--- src/rtl/fifo_stream_reader_pkg.sv ---
// fifo_pkg: shared widths, output-queue depth and pointer helper for the FIFO stream reader
package fifo_pkg;
  localparam int DEF_DATA_W = 8;
  localparam int DEF_CNT_W = 16;
  localparam int BUF_DEPTH = 3;
  function automatic logic [1:0] ptr_inc(input logic [1:0] p);
    return p == 2'd2 ? 2'd0 : p + 2'd1;
  endfunction
endpackage

--- src/rtl/fifo_stream_reader_if.sv ---
// fifo_stream_reader_if: FIFO read port plus outgoing valid/ready stream
interface fifo_stream_reader_if
  import fifo_pkg::*;
#(
  parameter int DATA_W = DEF_DATA_W
) ();
  logic fifo_empty;
  logic fifo_rd_en;
  logic [DATA_W-1:0] fifo_rd_data;
  logic out_valid;
  logic out_ready;
  logic [DATA_W-1:0] out_data;
  modport master (
    input fifo_empty, fifo_rd_data, out_ready,
    output fifo_rd_en, out_valid, out_data
  );
  modport slave (
    output fifo_empty, fifo_rd_data, out_ready,
    input fifo_rd_en, out_valid, out_data
  );
endinterface

--- src/rtl/fifo_stream_reader_skid_buf.sv ---
// stream_skid_buf: 3-entry register queue holding words returned by the FIFO
module stream_skid_buf
  import fifo_pkg::*;
#(
  parameter int DATA_W = DEF_DATA_W
) (
  input  logic              clk,
  input  logic              rst_n,
  input  logic              push,
  input  logic [DATA_W-1:0] push_data,
  input  logic              pop,
  output logic [DATA_W-1:0] head_data,
  output logic [1:0]        occ
);
  logic [DATA_W-1:0] mem [BUF_DEPTH];
  logic [1:0] hd, tl;
  assign head_data = mem[hd];
  // storage is cleared on reset so the head reads 0 out of reset
  always_ff @(posedge clk) begin
    if (!rst_n) begin
      hd <= '0;
      tl <= '0;
      occ <= '0;
      for (int i = 0; i < BUF_DEPTH; i++) mem[i] <= '0;
    end else begin
      if (push) begin
        mem[tl] <= push_data;
        tl <= ptr_inc(tl);
      end
      if (pop) hd <= ptr_inc(hd);
      occ <= occ + 2'(push) - 2'(pop);
    end
  end
endmodule

--- src/rtl/fifo_stream_reader.sv ---
// fifo_stream_reader: drains a synchronous FIFO (1-cycle read latency) into a valid/ready stream
module fifo_stream_reader
  import fifo_pkg::*;
#(
  parameter int DATA_W = DEF_DATA_W,
  parameter int CNT_W = DEF_CNT_W
) (
  input  logic                 clk,
  input  logic                 rst_n,
  input  logic                 en,
  fifo_stream_reader_if.master bus,
  output logic                 busy,
  output logic [CNT_W-1:0]     words_out
);
  logic inflight, pop;
  logic [1:0] occ;
  // a read is only issued when a queue slot is reserved for its returning word
  assign bus.fifo_rd_en = rst_n & en & ~bus.fifo_empty & ({1'b0, occ} + {2'b0, inflight} < 3'(BUF_DEPTH));
  assign bus.out_valid = occ != 2'd0;
  assign pop = bus.out_valid & bus.out_ready;
  assign busy = bus.out_valid | inflight;
  always_ff @(posedge clk) begin
    if (!rst_n) begin
      inflight <= 1'b0;
      words_out <= '0;
    end else begin
      inflight <= bus.fifo_rd_en;
      if (pop) words_out <= words_out + CNT_W'(1);
    end
  end
  stream_skid_buf #(.DATA_W(DATA_W)) u_buf (
    .clk(clk),
    .rst_n(rst_n),
    .push(inflight),
    .push_data(bus.fifo_rd_data),
    .pop(pop),
    .head_data(bus.out_data),
    .occ(occ)
  );
endmodule

--- src/flat_wrapper.sv ---
// flat-port wrapper written by rule: the top's interface ports become plain ports
module fifo_stream_reader_flat import fifo_pkg::*;
#(
  parameter int DATA_W = DEF_DATA_W,
  parameter int CNT_W = DEF_CNT_W
)
  (clk, rst_n, en, busy, words_out, bus_fifo_empty, bus_fifo_rd_data, bus_out_ready, bus_fifo_rd_en, bus_out_valid, bus_out_data);
  fifo_stream_reader_if #(.DATA_W(DATA_W)) bus_i ();
  input  logic clk;
  input  logic rst_n;
  input  logic en;
  output logic busy;
  output logic [CNT_W-1:0] words_out;
  input wire logic [$bits(bus_i.fifo_empty)-1:0] bus_fifo_empty;
  input wire logic [$bits(bus_i.fifo_rd_data)-1:0] bus_fifo_rd_data;
  input wire logic [$bits(bus_i.out_ready)-1:0] bus_out_ready;
  output wire logic [$bits(bus_i.fifo_rd_en)-1:0] bus_fifo_rd_en;
  output wire logic [$bits(bus_i.out_valid)-1:0] bus_out_valid;
  output wire logic [$bits(bus_i.out_data)-1:0] bus_out_data;
  assign bus_i.fifo_empty = bus_fifo_empty;
  assign bus_i.fifo_rd_data = bus_fifo_rd_data;
  assign bus_i.out_ready = bus_out_ready;
  assign bus_fifo_rd_en = bus_i.fifo_rd_en;
  assign bus_out_valid = bus_i.out_valid;
  assign bus_out_data = bus_i.out_data;
  fifo_stream_reader #(.DATA_W(DATA_W), .CNT_W(CNT_W)) u_core (.clk(clk), .rst_n(rst_n), .en(en), .bus(bus_i), .busy(busy), .words_out(words_out));
endmodule
--- config.mk ---
export PLATFORM = ihp-sg13g2
export DESIGN_NAME = fifo_stream_reader_flat
export DESIGN_NICKNAME = d
export VERILOG_FILES = /design/src/rtl/fifo_stream_reader_pkg.sv /design/src/rtl/fifo_stream_reader_if.sv /design/src/rtl/fifo_stream_reader_skid_buf.sv /design/src/rtl/fifo_stream_reader.sv /design/src/flat_wrapper.sv
export SDC_FILE = /design/constraint.sdc
export NUM_CORES = 1
export LEC_CHECK = 0
export ABC_CLOCK_PERIOD_IN_PS = 1500
export BUFFER_PORTS_ARGS = -buffer_cell sg13g2_buf_2
export CORE_MARGIN = 20
export CORE_UTILIZATION = 43
export CTS_BUF_LIST = sg13g2_buf_8
export DETAILED_ROUTE_END_ITERATION = 16
export SKIP_CTS_REPAIR_TIMING = 1
export SYNTH_ARGS = -nofsm -noshare
export SYNTH_HDL_FRONTEND = slang
export SYNTH_SLANG_ARGS = --single-unit
--- constraint.sdc ---
create_clock -name clk -period 1.5 [get_ports clk]
set_input_delay 0.225 -clock clk [delete_from_list [all_inputs] [get_ports clk]]
set_output_delay 0.225 -clock clk [all_outputs]
set_load 0.1 [all_outputs]
--- ihp-sg13g2_excerpts/config.mk ---
# Some lines of ihp-sg13g2/config.mk
# The design's config.mk overrides what is set with ?=.
export DONT_USE_CELLS += \
sg13g2_lgcp_1 \
sg13g2_sighold \
sg13g2_slgcp_1 \
sg13g2_dfrbp_2
export MIN_ROUTING_LAYER    ?= Metal2
export MAX_ROUTING_LAYER    ?= Metal5
--- ihp-sg13g2_excerpts/tech.lef ---
# Some lines of ihp-sg13g2/lef/sg13g2_tech.lef
LAYER Metal2
  TYPE ROUTING ;
  DIRECTION VERTICAL ;
  PITCH 0.48 ;
  WIDTH 0.20 ;
END Metal2
LAYER Metal3
  TYPE ROUTING ;
  DIRECTION HORIZONTAL ;
  PITCH 0.42 ;
  WIDTH 0.20 ;
END Metal3
LAYER Metal4
  TYPE ROUTING ;
  DIRECTION VERTICAL ;
  PITCH 0.48 ;
  WIDTH 0.20 ;
END Metal4
LAYER Metal5
  TYPE ROUTING ;
  DIRECTION HORIZONTAL ;
  PITCH 0.42 ;
  WIDTH 0.20 ;
END Metal5
# Some lines of ihp-sg13g2/lef/sg13g2_stdcell.lef
SITE CoreSite
  CLASS CORE ;
  SIZE 0.48 BY 3.78 ;
END CoreSite
--- ihp-sg13g2_excerpts/setRC.tcl ---
# Some lines of ihp-sg13g2/setRC.tcl
# kohm/um and pF/um, for estimates until the routed wires are extracted.
set_layer_rc -layer Metal2 -resistance 2.53519E-03 -capacitance 1.69121E-04
set_layer_rc -layer Metal3 -resistance 1.54329E-03 -capacitance 1.82832E-04
set_layer_rc -layer Metal4 -resistance 6.31424E-04 -capacitance 1.66454E-04
set_layer_rc -layer Metal5 -resistance 6.84051E-04 -capacitance 8.57431E-05
set_wire_rc -signal -resistance 2.07259E-03 -capacitance 1.73072E-04
set_wire_rc -clock -resistance 2.48603E-03 -capacitance 1.44812E-04
--- ihp-sg13g2_excerpts/cells.lib ---
/* An excerpt, not the whole library; the values are those that the flow read. It holds, for a
   selection of cell families, the type with the most total area after synthesis (run 1). It also
   covers part of the worst setup path after layout (run 1). Some of that path's arcs have their
   delay table, with only the index points near the path's slews and loads. Where several tables fit
   an arc's edges, the slowest sets its delay; tables that set no delay on this path are left out.
   The other tables are samples, cut to their first index points. Other cells, attributes and tables
   are omitted. */
/* ihp-sg13g2/lib/sg13g2_stdcell_typ_1p20V_25C.lib */
library (sg13g2_stdcell_typ_1p20V_25C) {
  delay_model : table_lookup;
  capacitive_load_unit (1,pf);
  leakage_power_unit : "1pW";
  time_unit : "1ns";
  voltage_unit : "1V";
  nom_temperature : 25;
  nom_voltage : 1.2;
  operating_conditions (sg13g2_stdcell_typ_1p20V_25C) {
    process : 1;
    temperature : 25;
    voltage : 1.2;
  }
  power_lut_template (POWER_7x7ds1) {
    variable_1 : input_transition_time;
    variable_2 : total_output_net_capacitance;
  }
  lu_table_template (TIMING_DELAY_7x7ds1) {
    variable_1 : input_net_transition;
    variable_2 : total_output_net_capacitance;
  }
  power_lut_template (passive_POWER_7x1ds1) {
    variable_1 : input_transition_time;
  }
  cell (sg13g2_buf_2) {
    area : 9.072;
    pin (X) {
      direction : "output";
      function : "A";
      max_capacitance : 0.6;
      timing () {
        related_pin : "A";
        timing_sense : positive_unate;
        timing_type : combinational;
        cell_rise (TIMING_DELAY_7x7ds1) {
          index_1 ("0.0186, 0.0966");
          index_2 ("0.0468, 0.078, 0.1296");
          values ( \
            "0.126202, 0.169967, 0.241918", \
            "0.164723, 0.20844, 0.280341" \
          );
        }
        cell_fall (TIMING_DELAY_7x7ds1) {
          index_1 ("0.0186, 0.0966");
          index_2 ("0.0468, 0.078, 0.1296");
          values ( \
            "0.122568, 0.157706, 0.215185", \
            "0.160149, 0.195372, 0.252816" \
          );
        }
      }
    }
    pin (A) {
      direction : "input";
      capacitance : 0.00261926;
      rise_capacitance : 0.002663;
      fall_capacitance : 0.00257552;
    }
  }
  cell (sg13g2_dfrbpq_1) {
    area : 48.9888;
    cell_leakage_power : 510.516;
    pin (Q) {
      direction : "output";
      function : "IQ";
      max_capacitance : 0.3;
      timing () {
        related_pin : "CLK";
        timing_sense : non_unate;
        timing_type : rising_edge;
        cell_rise (TIMING_DELAY_7x7ds1) {
          index_1 ("0.0186, 0.0966");
          index_2 ("0.001, 0.0234");
          values ( \
            "0.156312, 0.221556", \
            "0.193883, 0.259702" \
          );
        }
      }
    }
    pin (CLK) {
      direction : "input";
      capacitance : 0.00276968;
      rise_capacitance : 0.00296935;
      fall_capacitance : 0.00253673;
      internal_power () {
        rise_power (passive_POWER_7x1ds1) {
          index_1 ("0.0186, 0.0966, 0.174");
          values ( \
            "0.0110468, 0.0106605, 0.0106869" \
          );
        }
      }
    }
    pin (D) {
      direction : "input";
      capacitance : 0.00141962;
      rise_capacitance : 0.00140953;
      fall_capacitance : 0.00142972;
    }
    pin (RESET_B) {
      direction : "input";
      capacitance : 0.00508666;
      rise_capacitance : 0.00509659;
      fall_capacitance : 0.00507838;
    }
    ff (IQ,IQN) {
      clear : "RESET_B'";
      clocked_on : "CLK";
      next_state : "D";
    }
  }
  cell (sg13g2_mux4_1) {
    area : 38.1024;
    cell_leakage_power : 464.975;
    pin (X) {
      direction : "output";
      function : "(A0*(!S0*!S1))+(A1*(S0*!S1))+(A2*(!S0*S1))+(A3*(S0*S1))";
      max_capacitance : 0.3;
      timing () {
        related_pin : "S0";
        timing_sense : negative_unate;
        timing_type : combinational;
        when : "(A2 * !A3 * S1)";
        cell_fall (TIMING_DELAY_7x7ds1) {
          index_1 ("0.174, 0.3294, 0.6408");
          index_2 ("0.001, 0.0234, 0.039");
          values ( \
            "0.259685, 0.3404, 0.380296", \
            "0.296848, 0.377372, 0.417106", \
            "0.352369, 0.433161, 0.472763" \
          );
        }
      }
    }
    pin (A0) {
      direction : "input";
      capacitance : 0.0027824;
      rise_capacitance : 0.00282588;
      fall_capacitance : 0.00273892;
    }
    pin (A1) {
      direction : "input";
      capacitance : 0.00275974;
      rise_capacitance : 0.00280055;
      fall_capacitance : 0.00271894;
    }
    pin (A2) {
      direction : "input";
      capacitance : 0.00278105;
      rise_capacitance : 0.0028228;
      fall_capacitance : 0.0027393;
    }
    pin (A3) {
      direction : "input";
      capacitance : 0.00284281;
      rise_capacitance : 0.00288339;
      fall_capacitance : 0.00280222;
    }
    pin (S0) {
      direction : "input";
      capacitance : 0.00824878;
      rise_capacitance : 0.00983066;
      fall_capacitance : 0.0066669;
    }
    pin (S1) {
      direction : "input";
      capacitance : 0.00501805;
      rise_capacitance : 0.0050733;
      fall_capacitance : 0.0049628;
    }
  }
  cell (sg13g2_nand2_1) {
    area : 7.2576;
    cell_leakage_power : 81.2456;
    pin (Y) {
      direction : "output";
      function : "!(A*B)";
      max_capacitance : 0.3;
    }
    pin (A) {
      direction : "input";
      capacitance : 0.00288593;
      rise_capacitance : 0.00292764;
      fall_capacitance : 0.00284422;
    }
    pin (B) {
      direction : "input";
      capacitance : 0.00297812;
      rise_capacitance : 0.00309603;
      fall_capacitance : 0.0028602;
    }
  }
  cell (sg13g2_o21ai_1) {
    area : 9.072;
    cell_leakage_power : 126.64;
    pin (Y) {
      direction : "output";
      function : "!((A1+A2)*B1)";
      max_capacitance : 0.3;
      internal_power () {
        related_pin : "B1";
        rise_power (POWER_7x7ds1) {
          index_1 ("0.0186, 0.0966");
          index_2 ("0.001, 0.0234");
          values ( \
            "0.00172614, 0.00224959", \
            "0.00156982, 0.00200902" \
          );
        }
      }
    }
    pin (A1) {
      direction : "input";
      capacitance : 0.00337155;
      rise_capacitance : 0.00346418;
      fall_capacitance : 0.00327892;
    }
    pin (A2) {
      direction : "input";
      capacitance : 0.0033406;
      rise_capacitance : 0.00352754;
      fall_capacitance : 0.00315366;
    }
    pin (B1) {
      direction : "input";
      capacitance : 0.00320963;
      rise_capacitance : 0.00329962;
      fall_capacitance : 0.00311964;
    }
  }
}
== The excerpt's cells in the synthesized netlist (run 1) ==
{| class="wikitable"
|+ Cells by type
! library cell !! number !! area (um^2)
|-
| dfrbpq_1 || 57 || 2792.4
|-
| o21ai_1 || 41 || 372.0
|-
| nand2_1 || 47 || 341.1
|-
| mux4_1 || 8 || 304.8
|-
| other types (22) || 121 || 1159.4
|-
| all cells || 274 || 4969.6
|}

== Slew, load and delay along the final worst setup path (run 1) ==
Loads are pin plus wire capacitance. Wire resistance can move a delay away from a plain table lookup.

* Kind: reg2out
* Clock arrival at the launching flip-flop: 0.2198 ns

{| class="wikitable"
|+ Arc by arc
! library cell !! arc !! edge in and out !! wire delay to the input (ns) !! slew at the input (ns) !! fanout !! output load (pF) !! arc delay (ns)
|-
| dfrbpq_1 || CLK to Q || rise to rise || 0.0000 || 0.0259 || 1 || 0.0038 || 0.1679
|-
| buf_2 || A to X || rise to rise || 0.0000 || 0.0271 || 8 || 0.1040 || 0.2092
|-
| mux4_1 || S0 to X || rise to fall || 0.0005 || 0.2170 || 1 || 0.0086 || 0.2972
|-
| buf_2 || A to X || fall to fall || 0.0002 || 0.0563 || 1 || 0.1034 || 0.2031
|}

* Arrival: 1.0994 ns
* Required time: 1.2750 ns
* Slack: 0.1756 ns

==> impl_summary.txt, run 1 <==
----------------------------------------------------
[STA]
  Maximum clock rate ... 755 MHz
  Layout Skew ... 0.00499 ns
  Hold_ws ... between 0.15 and 0.2 ns
  Final Hold Violating Endpoints ... 0
  Number of max-fanout violations in the final report ... 1
  Post-Route Setup TNS ... 0 ns
  Final max-slew violation count ... 0
  Final critical-path share of the clock period ... 0.883
  Final min period ... 1.32 ns
  Max-slew headroom ... 0.891
  Unrepaired setup endpoints after global routing ... false
  Slew at the pin with the worst max-slew slack ... 0.272 ns
  Final Setup Violations ... 0
  PnR worst setup slack ... 0.176 ns

[Power and ir drop]
  Part of the power in registers ... 0.594
  Proportion of power drawn by the clock network ... 0.364
  Psw ... 0.555 mW
  Leakage ... between 300 and 400 nW
  Internal power summed over all cells ... 2.96 mW
  Switching share of total power ... 0.158
  Worst IR drop on VDD ... 4.79 mV
  Total power of the final layout ... around 3.5 mW
  Part of the total power dissipated in combinational logic ... 0.042
  Ratio of total power to cell area ... approximately 570 nW/um^2

[Global routing]
  Via count of the first global-routing pass ... 2135
  First-pass GRT wire length ... 12800 um
  Remaining Overflow, GRT ... 0
  GR Util All Layers ... 0.0530
  Maximum number of pins on one net before global-route repair ... 17
  Number of antenna violations at the first check in global routing ... 0

[Route]
  Vias per std cell ... 5.25
  Via count ... about 2100
  Routed wire length per instance ... 20.2 um
  Total wire length after detailed routing ... 8040 um
  Wire length on Metal2 ... 4410 um
  ANT nets after route ... 0
  Highest metal layer with signal wires ... Metal4
  Routed wl Metal4 ... 65 um
  Sum of Metal3 wire segment lengths after detailed routing ... approximately 3600 um
  First-iteration detailed-routing DRC count ... 84
  Remaining DRCs ... 0
  Number of iterations in the first detailed-routing pass ... 4

[Synthesis]
  Number of synthesis warnings ... 1
  Predominant post-synthesis flop cell ... sg13g2_dfrbpq_1
  Portion of the post-synthesis area used by sequential elements ... 0.562
  Post-synthesis sequential element count ... 57
  Synth unique cells ... 26
  Post-synthesis instance area ... approximately 5000 sq um
  Mean cell area of the mapped netlist ... 18.1 sq um
  Post-Synthesis Cells ... 274

[Layout]
  Final core occ ... 0.563
  Synthesis-to-finish area growth ... 23.7%
  Layout fillers ... ~600
  Final net count ... 405
  Commonest cells after routing, fill and taps aside ... 57 x sg13g2_dfrbpq_1, 57 x sg13g2_tiehi, 47 x sg13g2_nand2_1
  Layout cell share with drive strength beyond 1 ... 0.156
  # diodes ... 0

[Floorplanning]
  Standard cell core area ... 10900 sq um
  Die Y ... 148 um
  Tapcell count ... 0
  Die X-Extent ... ~150 um
  Count of standard-cell rows ... 27
  Ports placed on the boundary ... 40
  Initial standard-cell utilization of the core ... 0.455
  Area of the die ... 21800 sq um

[Placed design]
  Port Buffer Count ... 39
  Post-Place Setup Slack ... 0.299 ns
  Half-perimeter wire length after detailed placement ... 6070 um
  Routability congestion estimate ... 0.504

[Worst setup path]
  CP Data Required Time ... 1.27 ns
  Maximum fanout encountered on the critical timing path ... 8
  Startpoint type of the worst setup path ... register
  Startpoint-to-endpoint class of the critical path ... register to output pin
  Crit path capture type ... output pin
  Data arrival, critical path ... 1.10 ns

[Outcome]
  Failing checks ... fanout limit
  Status ... finished, violations left

[Clock tree]
  Post-CTS clock slew at the launch and capture registers of the worst setup and hold paths ... 0.03 ns
  H-tree level count ... 4
  Buffer levels on the longest clock path ... 2
  Root buffer cell ... sg13g2_buf_8
  Clock latency at the later pin of the worst-skew pair ... 0.22 ns
  TritonCTS clock tree ... built
  Cts bufs inserted ... 17
  CTS sink cnt ... 57

[Worst hold path]
  Class of the tightest hold or removal check ... primary input to register

[Flow run]
  Number of maximum-capacitance constraint violations ... 0

----------------------------------------------------
[through the flow]
stage / cells / cell area, sq um
2_1_floorplan: 330 / 5380
3_3_place_gp: 373 / 5710
3_5_place_dp: 373 / 5710
4_1_cts: 397 / 6150
5_1_grt: 397 / 6150
6_report: 397 / 6150
[registers in the layout, indices dropped and copies added (netlist names), named ones only]
register          flops
u_core.u_buf.mem     32
u_core.u_buf.tl       2
u_core.words_out     16
u_core.inflight       1
u_core.u_buf.occ      2
u_core.u_buf.hd       2
[cells by family (layout without fill, tap and decap cells)]
logic type / Yosys count / after routing / synth area share
xor+xnor: 10 / 10 / 0.0292
flops: 57 / 57 / 0.562
simple gates: 109 / 109 / 0.191
other cells: 1 / 57 / 0.00146
compound gates: 52 / 52 / 0.0949
buf+inv: 36 / 103 / 0.0562
mux: 9 / 9 / 0.0650
[cell type report]
class                      instances  area [sq um]  area share
timing repair buffer              59           503      0.0817
multi-input combinational        180          1890       0.307
tie                               57           414      0.0673
inverter                          20           111      0.0180
sequential                        57          2790       0.454
clock inverter                     7          38.1     0.00620
clock buffer                      17           401      0.0652
[per-layer routing]
layer	track usage	up-vias
Metal3	0.0858	17
Metal2	0.132	897
Metal1	-	1171
Metal5	0	-
Metal4	0	0
[path summary, 6_finish.rpt]
check / start / endpoint / slack, ns / cells past startpoint
max: register / bus_out_data[1] / 0.18 / 3
min: bus_fifo_rd_data[7] / u_core.u_buf.mem[1][7]$_SDFFCE_PN0P_ / 0.18 / 3
max reg2reg: u_core.words_out[1]$_SDFFE_PN0P_ / u_core.words_out[9]$_SDFFE_PN0P_ / 0.31 / 5
min reg2reg: u_core.u_buf.mem[3][2]$_DFFE_PP_ / u_core.u_buf.mem[3][2]$_DFFE_PP_ / 0.28 / 2
[worst max-delay path, cell delays in order (launching register included)]
cell and delay (ns):
sg13g2_dfrbpq_1 0.17, sg13g2_buf_2 0.21, sg13g2_mux4_1 0.30, sg13g2_buf_2 0.20
[power groups by stage]
stage          Sequential [mW]  Clock, mW  Combinational [mW]
2_1_floorplan             2.11          0               0.106
3_3_place_gp              2.10          0               0.145
3_5_place_dp              2.11          0               0.146
4_1_cts                   2.09       1.31               0.146
5_1_grt                   2.09       1.38               0.161
6_report                  2.09       1.28               0.147
[cell usage after synthesis (3+ instances only)]
cell type / number / area [sq um]
sg13g2_mux4_1: 8 / 305
sg13g2_nand2_1: 47 / 341
sg13g2_inv_1: 19 / 103
sg13g2_nor3_1: 6 / 54.4
sg13g2_nand3_1: 15 / 136
sg13g2_or3_1: 5 / 63.5
sg13g2_nor2_1: 17 / 123
sg13g2_dfrbpq_1: 57 / 2790
sg13g2_o21ai_1: 41 / 372
sg13g2_and4_1: 4 / 58.1
sg13g2_xnor2_1: 10 / 145
sg13g2_nand4_1: 4 / 43.5
sg13g2_or2_1: 3 / 27.2
sg13g2_a21oi_1: 11 / 99.8
sg13g2_buf_1: 13 / 94.3
(Power assumes the default switching activity.)
==> run 2, diff against run 1 <==
--- a/config.mk
+++ b/config.mk
@@ -6,11 +6,12 @@
 export NUM_CORES = 1
 export LEC_CHECK = 0
 export ABC_CLOCK_PERIOD_IN_PS = 1500
-export BUFFER_PORTS_ARGS = -buffer_cell sg13g2_buf_2
 export CORE_MARGIN = 20
 export CORE_UTILIZATION = 43
 export CTS_BUF_LIST = sg13g2_buf_8
 export DETAILED_ROUTE_END_ITERATION = 16
+export DONT_BUFFER_PORTS = 1
+export PLACE_DENSITY = 0.65
 export SKIP_CTS_REPAIR_TIMING = 1
 export SYNTH_ARGS = -nofsm -noshare
 export SYNTH_HDL_FRONTEND = slang
==> impl_summary.txt, run 2 (same netlist as run 1, synthesis figures left out) <==
----------------------------------------------------
[Outcome]
  Status ... finished, violations left
  Failing checks ... fanout limit

[STA]
  Final min period ... 1.34 ns
  Maximum clock rate ... between 700 and 800 MHz
  Max-slew headroom ... 0.803
  Final Hold Violating Endpoints ... 0
  Slew at the pin with the worst max-slew slack ... between 0.4 and 0.5 ns
  Final Setup Violations ... 0
  Final critical-path share of the clock period ... 0.890
  Number of max-fanout violations in the final report ... 1
  Unrepaired setup endpoints after global routing ... false
  Layout Skew ... 0.00177 ns
  PnR worst setup slack ... 0.164 ns
  Post-Route Setup TNS ... 0 ns
  Final max-slew violation count ... 0

[Layout]
  Largest register FFs ... 32
  Commonest cells after routing, fill and taps aside ... 57 x sg13g2_dfrbpq_1, 57 x sg13g2_tiehi, 47 x sg13g2_nand2_1
  Area of combinational cells with multiple inputs ... between 1500 and 2000 sq um
  Layout fillers ... 609
  Top Registers ... u_core.u_buf.mem x32, u_core.words_out x16
  Register name with the most flops ... u_core.u_buf.mem
  Flip-flop and latch area ... 2790 sq um
  Final net count ... 387
  # diodes ... 0
  Layout cell share with drive strength beyond 1 ... 0.0844
  Synthesis-to-finish area growth ... 20.0%

[Floorplanning]
  Initial standard-cell utilization of the core ... 0.455
  Count of standard-cell rows ... 27
  Area of the die ... 21800 sq um
  Die X-Extent ... 148 um
  Die Y ... 148 um
  Standard cell core area ... ~11000 sq um
  Ports placed on the boundary ... 40
  Tapcell count ... 0

[Global routing]
  Number of antenna violations at the first check in global routing ... 0
  Via count of the first global-routing pass ... 2194
  Maximum number of pins on one net before global-route repair ... 32
  Remaining Overflow, GRT ... 0
  First-pass GRT wire length ... 13200 um
  GR Util All Layers ... 0.0550

[Clock tree]
  Buffer levels on the longest clock path ... 2
  Post-CTS clock slew at the launch and capture registers of the worst setup and hold paths ... 0.03 ns
  TritonCTS clock tree ... built
  CTS sink cnt ... 57
  Cts bufs inserted ... 17
  H-tree level count ... 4
  Root buffer cell ... sg13g2_buf_8
  Clock latency at the later pin of the worst-skew pair ... 0.22 ns

[Route]
  First-iteration detailed-routing DRC count ... 84
  Routed wl Metal4 ... 49 um
  Routed wire length per instance ... 21.4 um
  Wire length on Metal2 ... 4320 um
  Via count ... 2027
  Number of iterations in the first detailed-routing pass ... 4
  Sum of Metal3 wire segment lengths after detailed routing ... 3760 um
  Remaining DRCs ... 0
  ANT nets after route ... 0
  Total wire length after detailed routing ... 8130 um
  Vias per std cell ... 5.35

[Placed design]
  Half-perimeter wire length after detailed placement ... 6120 um
  Port Buffer Count ... 0
  Post-Place Setup Slack ... 0.294 ns
  Routability congestion estimate ... 0.502

[Worst setup path]
  Startpoint type of the worst setup path ... register
  Buffers plus inverters on the worst setup path ... 2
  CP Data Required Time ... between 1 and 1.5 ns
  Maximum cell stage delay along the critical path ... 0.30 ns
  Cell Chain, Critical Path ... buf_2, mux4_1, buf_2
  Most frequent cell on the critical path ... sg13g2_buf_2
  Crit-path leading delay family ... buffers and inverters
  Maximum fanout encountered on the critical timing path ... 8
  Crit path capture type ... output pin
  Data arrival, critical path ... between 1 and 1.5 ns
  Max stage delay cell, worst path ... sg13g2_mux4_1
  Startpoint-to-endpoint class of the critical path ... register to output pin

[Power and ir drop]
  Ratio of total power to cell area ... 585 nW/um^2
  Worst IR drop on VDD ... 3.53 mV
  Leakage ... 334 nW

[Flow run]
  Number of maximum-capacitance constraint violations ... 0

[Worst hold path]
  Class of the tightest hold or removal check ... primary input to register

----------------------------------------------------
-- run 2: final cells by class --
class / instances / area share
tie cells: 57 / 0.0694
inverters: 20 / 0.0186
multi-input cells: 180 / 0.317
clock inverters: 7 / 0.00639
repair buffers: 41 / 0.0532
flip-flops and latches: 57 / 0.468
clock buffers: 17 / 0.0672
-- run 2: final timing paths --
| kind | startpoint | to | slack, ns | depth (start not counted) |
|---|---|---|---|---|
| worst min register to register | u_core.u_buf.mem[3][3]$_DFFE_PP_ | u_core.u_buf.mem[3][3]$_DFFE_PP_ | 0.29 | 2 |
| worst max register to register | u_core.u_buf.occ[1]$_SDFF_PN0_ | u_core.words_out[8]$_SDFFE_PN0P_ | 0.29 | 6 |
| worst min-delay path | bus_fifo_rd_data[4] | u_core.u_buf.mem[2][4]$_SDFFCE_PN0P_ | 0.1 | 2 |
| worst max-delay path | register | bus_out_data[1] | 0.16 | 3 |
-- run 2: metal layers --
metal,part of all wire,up-vias,global-route usage
Metal5,0,-,0
Metal4,0.0060,0,0
Metal3,0.46,15,0.0940
Metal2,0.53,877,0.130
Metal1,-,1135,-
-- run 2: worst reg2reg max path: cells and delay by family (launching register included) --
kind,cells,stage delay [ns]
buffers and inverters,2,0.27
DFF,1,0.25
and+or+nand+nor,2,0.37
AOI/OAI and AO/OA,2,0.20
-- run 2: report_power, final --
group	total [mW]	switching [mW]	internal [mW]
clock	1.28	0.445	0.835
combinational	0.121	0.0882	0.0326
sequential	2.09	0.00754	2.08
total	3.49	0.541	2.95
-- run 2: per-stage QoR --
stage / cell area, sq um / std cells / hold slack, ns / total power, mW / util
floorplan: 5380 / 330 / 0.262 / 2.21 / -
global placement: 5520 / 355 / 0.273 / 2.22 / 0.506
detailed placement: 5520 / 355 / 0.279 / 2.22 / 0.506
CTS: 5960 / 379 / 0.0904 / 3.52 / 0.546
global route: 5960 / 379 / 0.0838 / 3.58 / 0.546
finish: 5960 / 379 / 0.0984 / 3.49 / 0.546
==> run 3, diff against run 2 <==
--- a/config.mk
+++ b/config.mk
@@ -6,12 +6,12 @@
 export NUM_CORES = 1
 export LEC_CHECK = 0
 export ABC_CLOCK_PERIOD_IN_PS = 1500
+export BUFFER_PORTS_ARGS = -buffer_cell sg13g2_buf_2
 export CORE_MARGIN = 20
 export CORE_UTILIZATION = 43
 export CTS_BUF_LIST = sg13g2_buf_8
 export DETAILED_ROUTE_END_ITERATION = 16
-export DONT_BUFFER_PORTS = 1
-export PLACE_DENSITY = 0.65
+export PLACE_DENSITY = 0.69
 export SKIP_CTS_REPAIR_TIMING = 1
 export SYNTH_ARGS = -nofsm -noshare
 export SYNTH_HDL_FRONTEND = slang
==> impl_summary.txt, run 3 (same netlist as run 1, synthesis figures left out) <==
----------------------------------------------------
[Placed design]
  Half-perimeter wire length after detailed placement ... 6320 um
  Routability congestion estimate ... roughly 0.50
  Port Buffer Count ... 39
  Number of cells after detailed placement ... 375

[Power and ir drop]
  Leakage ... 323 nW
  Worst IR drop on VDD ... 8.95 mV
  Ratio of total power to cell area ... around 570 nW/um^2

[STA]
  Layout Skew ... roughly 0.0055 ns
  Slew at the pin with the worst max-slew slack ... 0.286 ns
  Unrepaired setup endpoints after global routing ... false
  Final Hold Violating Endpoints ... 0
  Final min period ... 1.31 ns
  Final critical-path share of the clock period ... 0.871
  Number of max-fanout violations in the final report ... 1
  Final max-slew violation count ... 0
  Final Setup Violations ... 0
  Maximum clock rate ... 765 MHz
  Post-Route Setup TNS ... 0 ns
  Max-slew headroom ... 0.886
  Hold_ws ... 0.171 ns

[Floorplanning]
  Count of standard-cell rows ... 27
  Die X-Extent ... 148 um
  Area of the die ... 21800 sq um
  Tapcell count ... 0
  Die Y ... 148 um
  Standard cell core area ... 10900 sq um
  Ports placed on the boundary ... 40
  Initial standard-cell utilization of the core ... 0.455

[Layout]
  Final Non-Filler Cells ... about 400
  Register name with the most flops ... u_core.u_buf.mem
  # diodes ... 0
  Commonest cells after routing, fill and taps aside ... 57 x sg13g2_dfrbpq_1, 57 x sg13g2_tiehi, 47 x sg13g2_nand2_1
  Final net count ... 407
  Flip-flop and latch area ... 2790 sq um
  Layout cell share with drive strength beyond 1 ... 0.155
  Area of combinational cells with multiple inputs ... 1890 sq um
  Largest register FFs ... 32
  Top Registers ... u_core.u_buf.mem x32, u_core.words_out x16
  Synthesis-to-finish area growth ... 24.0%
  Layout fillers ... between 600 and 700

[Worst setup path]
  Maximum fanout encountered on the critical timing path ... 8
  CP Data Required Time ... around 1.3 ns
  Data arrival, critical path ... 1.08 ns
  Most frequent cell on the critical path ... sg13g2_buf_2
  Startpoint type of the worst setup path ... register
  Cell Chain, Critical Path ... buf_2, mux4_1, buf_2
  Crit path capture type ... output pin
  Max stage delay cell, worst path ... sg13g2_mux4_1
  Startpoint-to-endpoint class of the critical path ... register to output pin
  Maximum cell stage delay along the critical path ... 0.29 ns

[Clock tree]
  Root buffer cell ... sg13g2_buf_8
  H-tree level count ... 4
  Cts bufs inserted ... 17
  Clock latency at the later pin of the worst-skew pair ... 0.22 ns
  Buffer levels on the longest clock path ... 2
  CTS sink cnt ... 57
  Post-CTS clock slew at the launch and capture registers of the worst setup and hold paths ... about 0.030 ns
  TritonCTS clock tree ... built

[Global routing]
  Number of antenna violations at the first check in global routing ... 0
  Remaining Overflow, GRT ... 0
  First-pass GRT wire length ... about 13000 um
  Via count of the first global-routing pass ... approximately 2100
  Maximum number of pins on one net before global-route repair ... 17
  GR Util All Layers ... 0.0550

[Route]
  Remaining DRCs ... 0
  First-iteration detailed-routing DRC count ... 101
  ANT nets after route ... 0
  Vias per std cell ... just over 5
  Routed wire length per instance ... 20.6 um
  Number of iterations in the first detailed-routing pass ... 4
  Total wire length after detailed routing ... 8220 um
  Via count ... around 2100

[Outcome]
  Status ... finished, violations left
  Failing checks ... fanout limit

[Worst hold path]
  Class of the tightest hold or removal check ... primary input to register

[Flow run]
  Number of maximum-capacitance constraint violations ... 0

----------------------------------------------------
[run 3: changes by cell type in the layout (fill, tap and decap cells not counted)]
cell / previous run / this run
sg13g2_buf_2: 11 / 41
sg13g2_buf_1: 30 / 20
[run 3: metrics by stage]
stage / area [sq um] / worst slack [ns] / power, mW / utilization
2_1_floorplan: 5380 / 0.0196 / 2.21 / -
3_3_place_gp: 5720 / 0.398 / 2.25 / 0.524
3_5_place_dp: 5720 / 0.364 / 2.25 / 0.524
4_1_cts: 6160 / 0.172 / 3.54 / 0.564
5_1_grt: 6160 / 0.118 / 3.62 / 0.564
6_report: 6160 / 0.193 / 3.52 / 0.564
[run 3: metal layers]
| layer | global-route usage | routed length, um | up-vias |
|---|---|---|---|
| Metal5 | 0 | 5 | - |
| Metal4 | 0 | 108 | 3 |
| Metal1 | - | - | 1170 |
| Metal3 | 0.0913 | 3710 | 28 |
| Metal2 | 0.133 | 4390 | 870 |
[run 3: worst paths after layout]
kind	from	to	slack [ns]	depth (start not counted)
max	register	bus_out_data[6]	0.19	3
min	en	u_core.inflight$_SDFF_PN0_	0.17	2
max reg2reg	u_core.u_buf.occ[1]$_SDFF_PN0_	u_core.words_out[12]$_SDFFE_PN0P_	0.36	5
min reg2reg	u_core.u_buf.mem[3][2]$_DFFE_PP_	u_core.u_buf.mem[3][2]$_DFFE_PP_	0.28	2
[run 3: area by class of cell]
class | instances | area share
timing repair buffer | 61 | 0.0839
multi-input combinational | 180 | 0.307
clock buffer | 17 | 0.0651
tie | 57 | 0.0671
sequential | 57 | 0.453
clock inverter | 7 | 0.00618
inverter | 20 | 0.0180
[run 3: critical path: cells and delay by family, from the launching register on]
family / cells / cell delay, ns
buf+inv: 2 / 0.41
flops: 1 / 0.17
mux: 1 / 0.29
[run 3: report_power, final]
part	switching, mW	internal, mW
sequential	0.00684	2.08
clock	0.449	0.835
combinational	0.104	0.0443
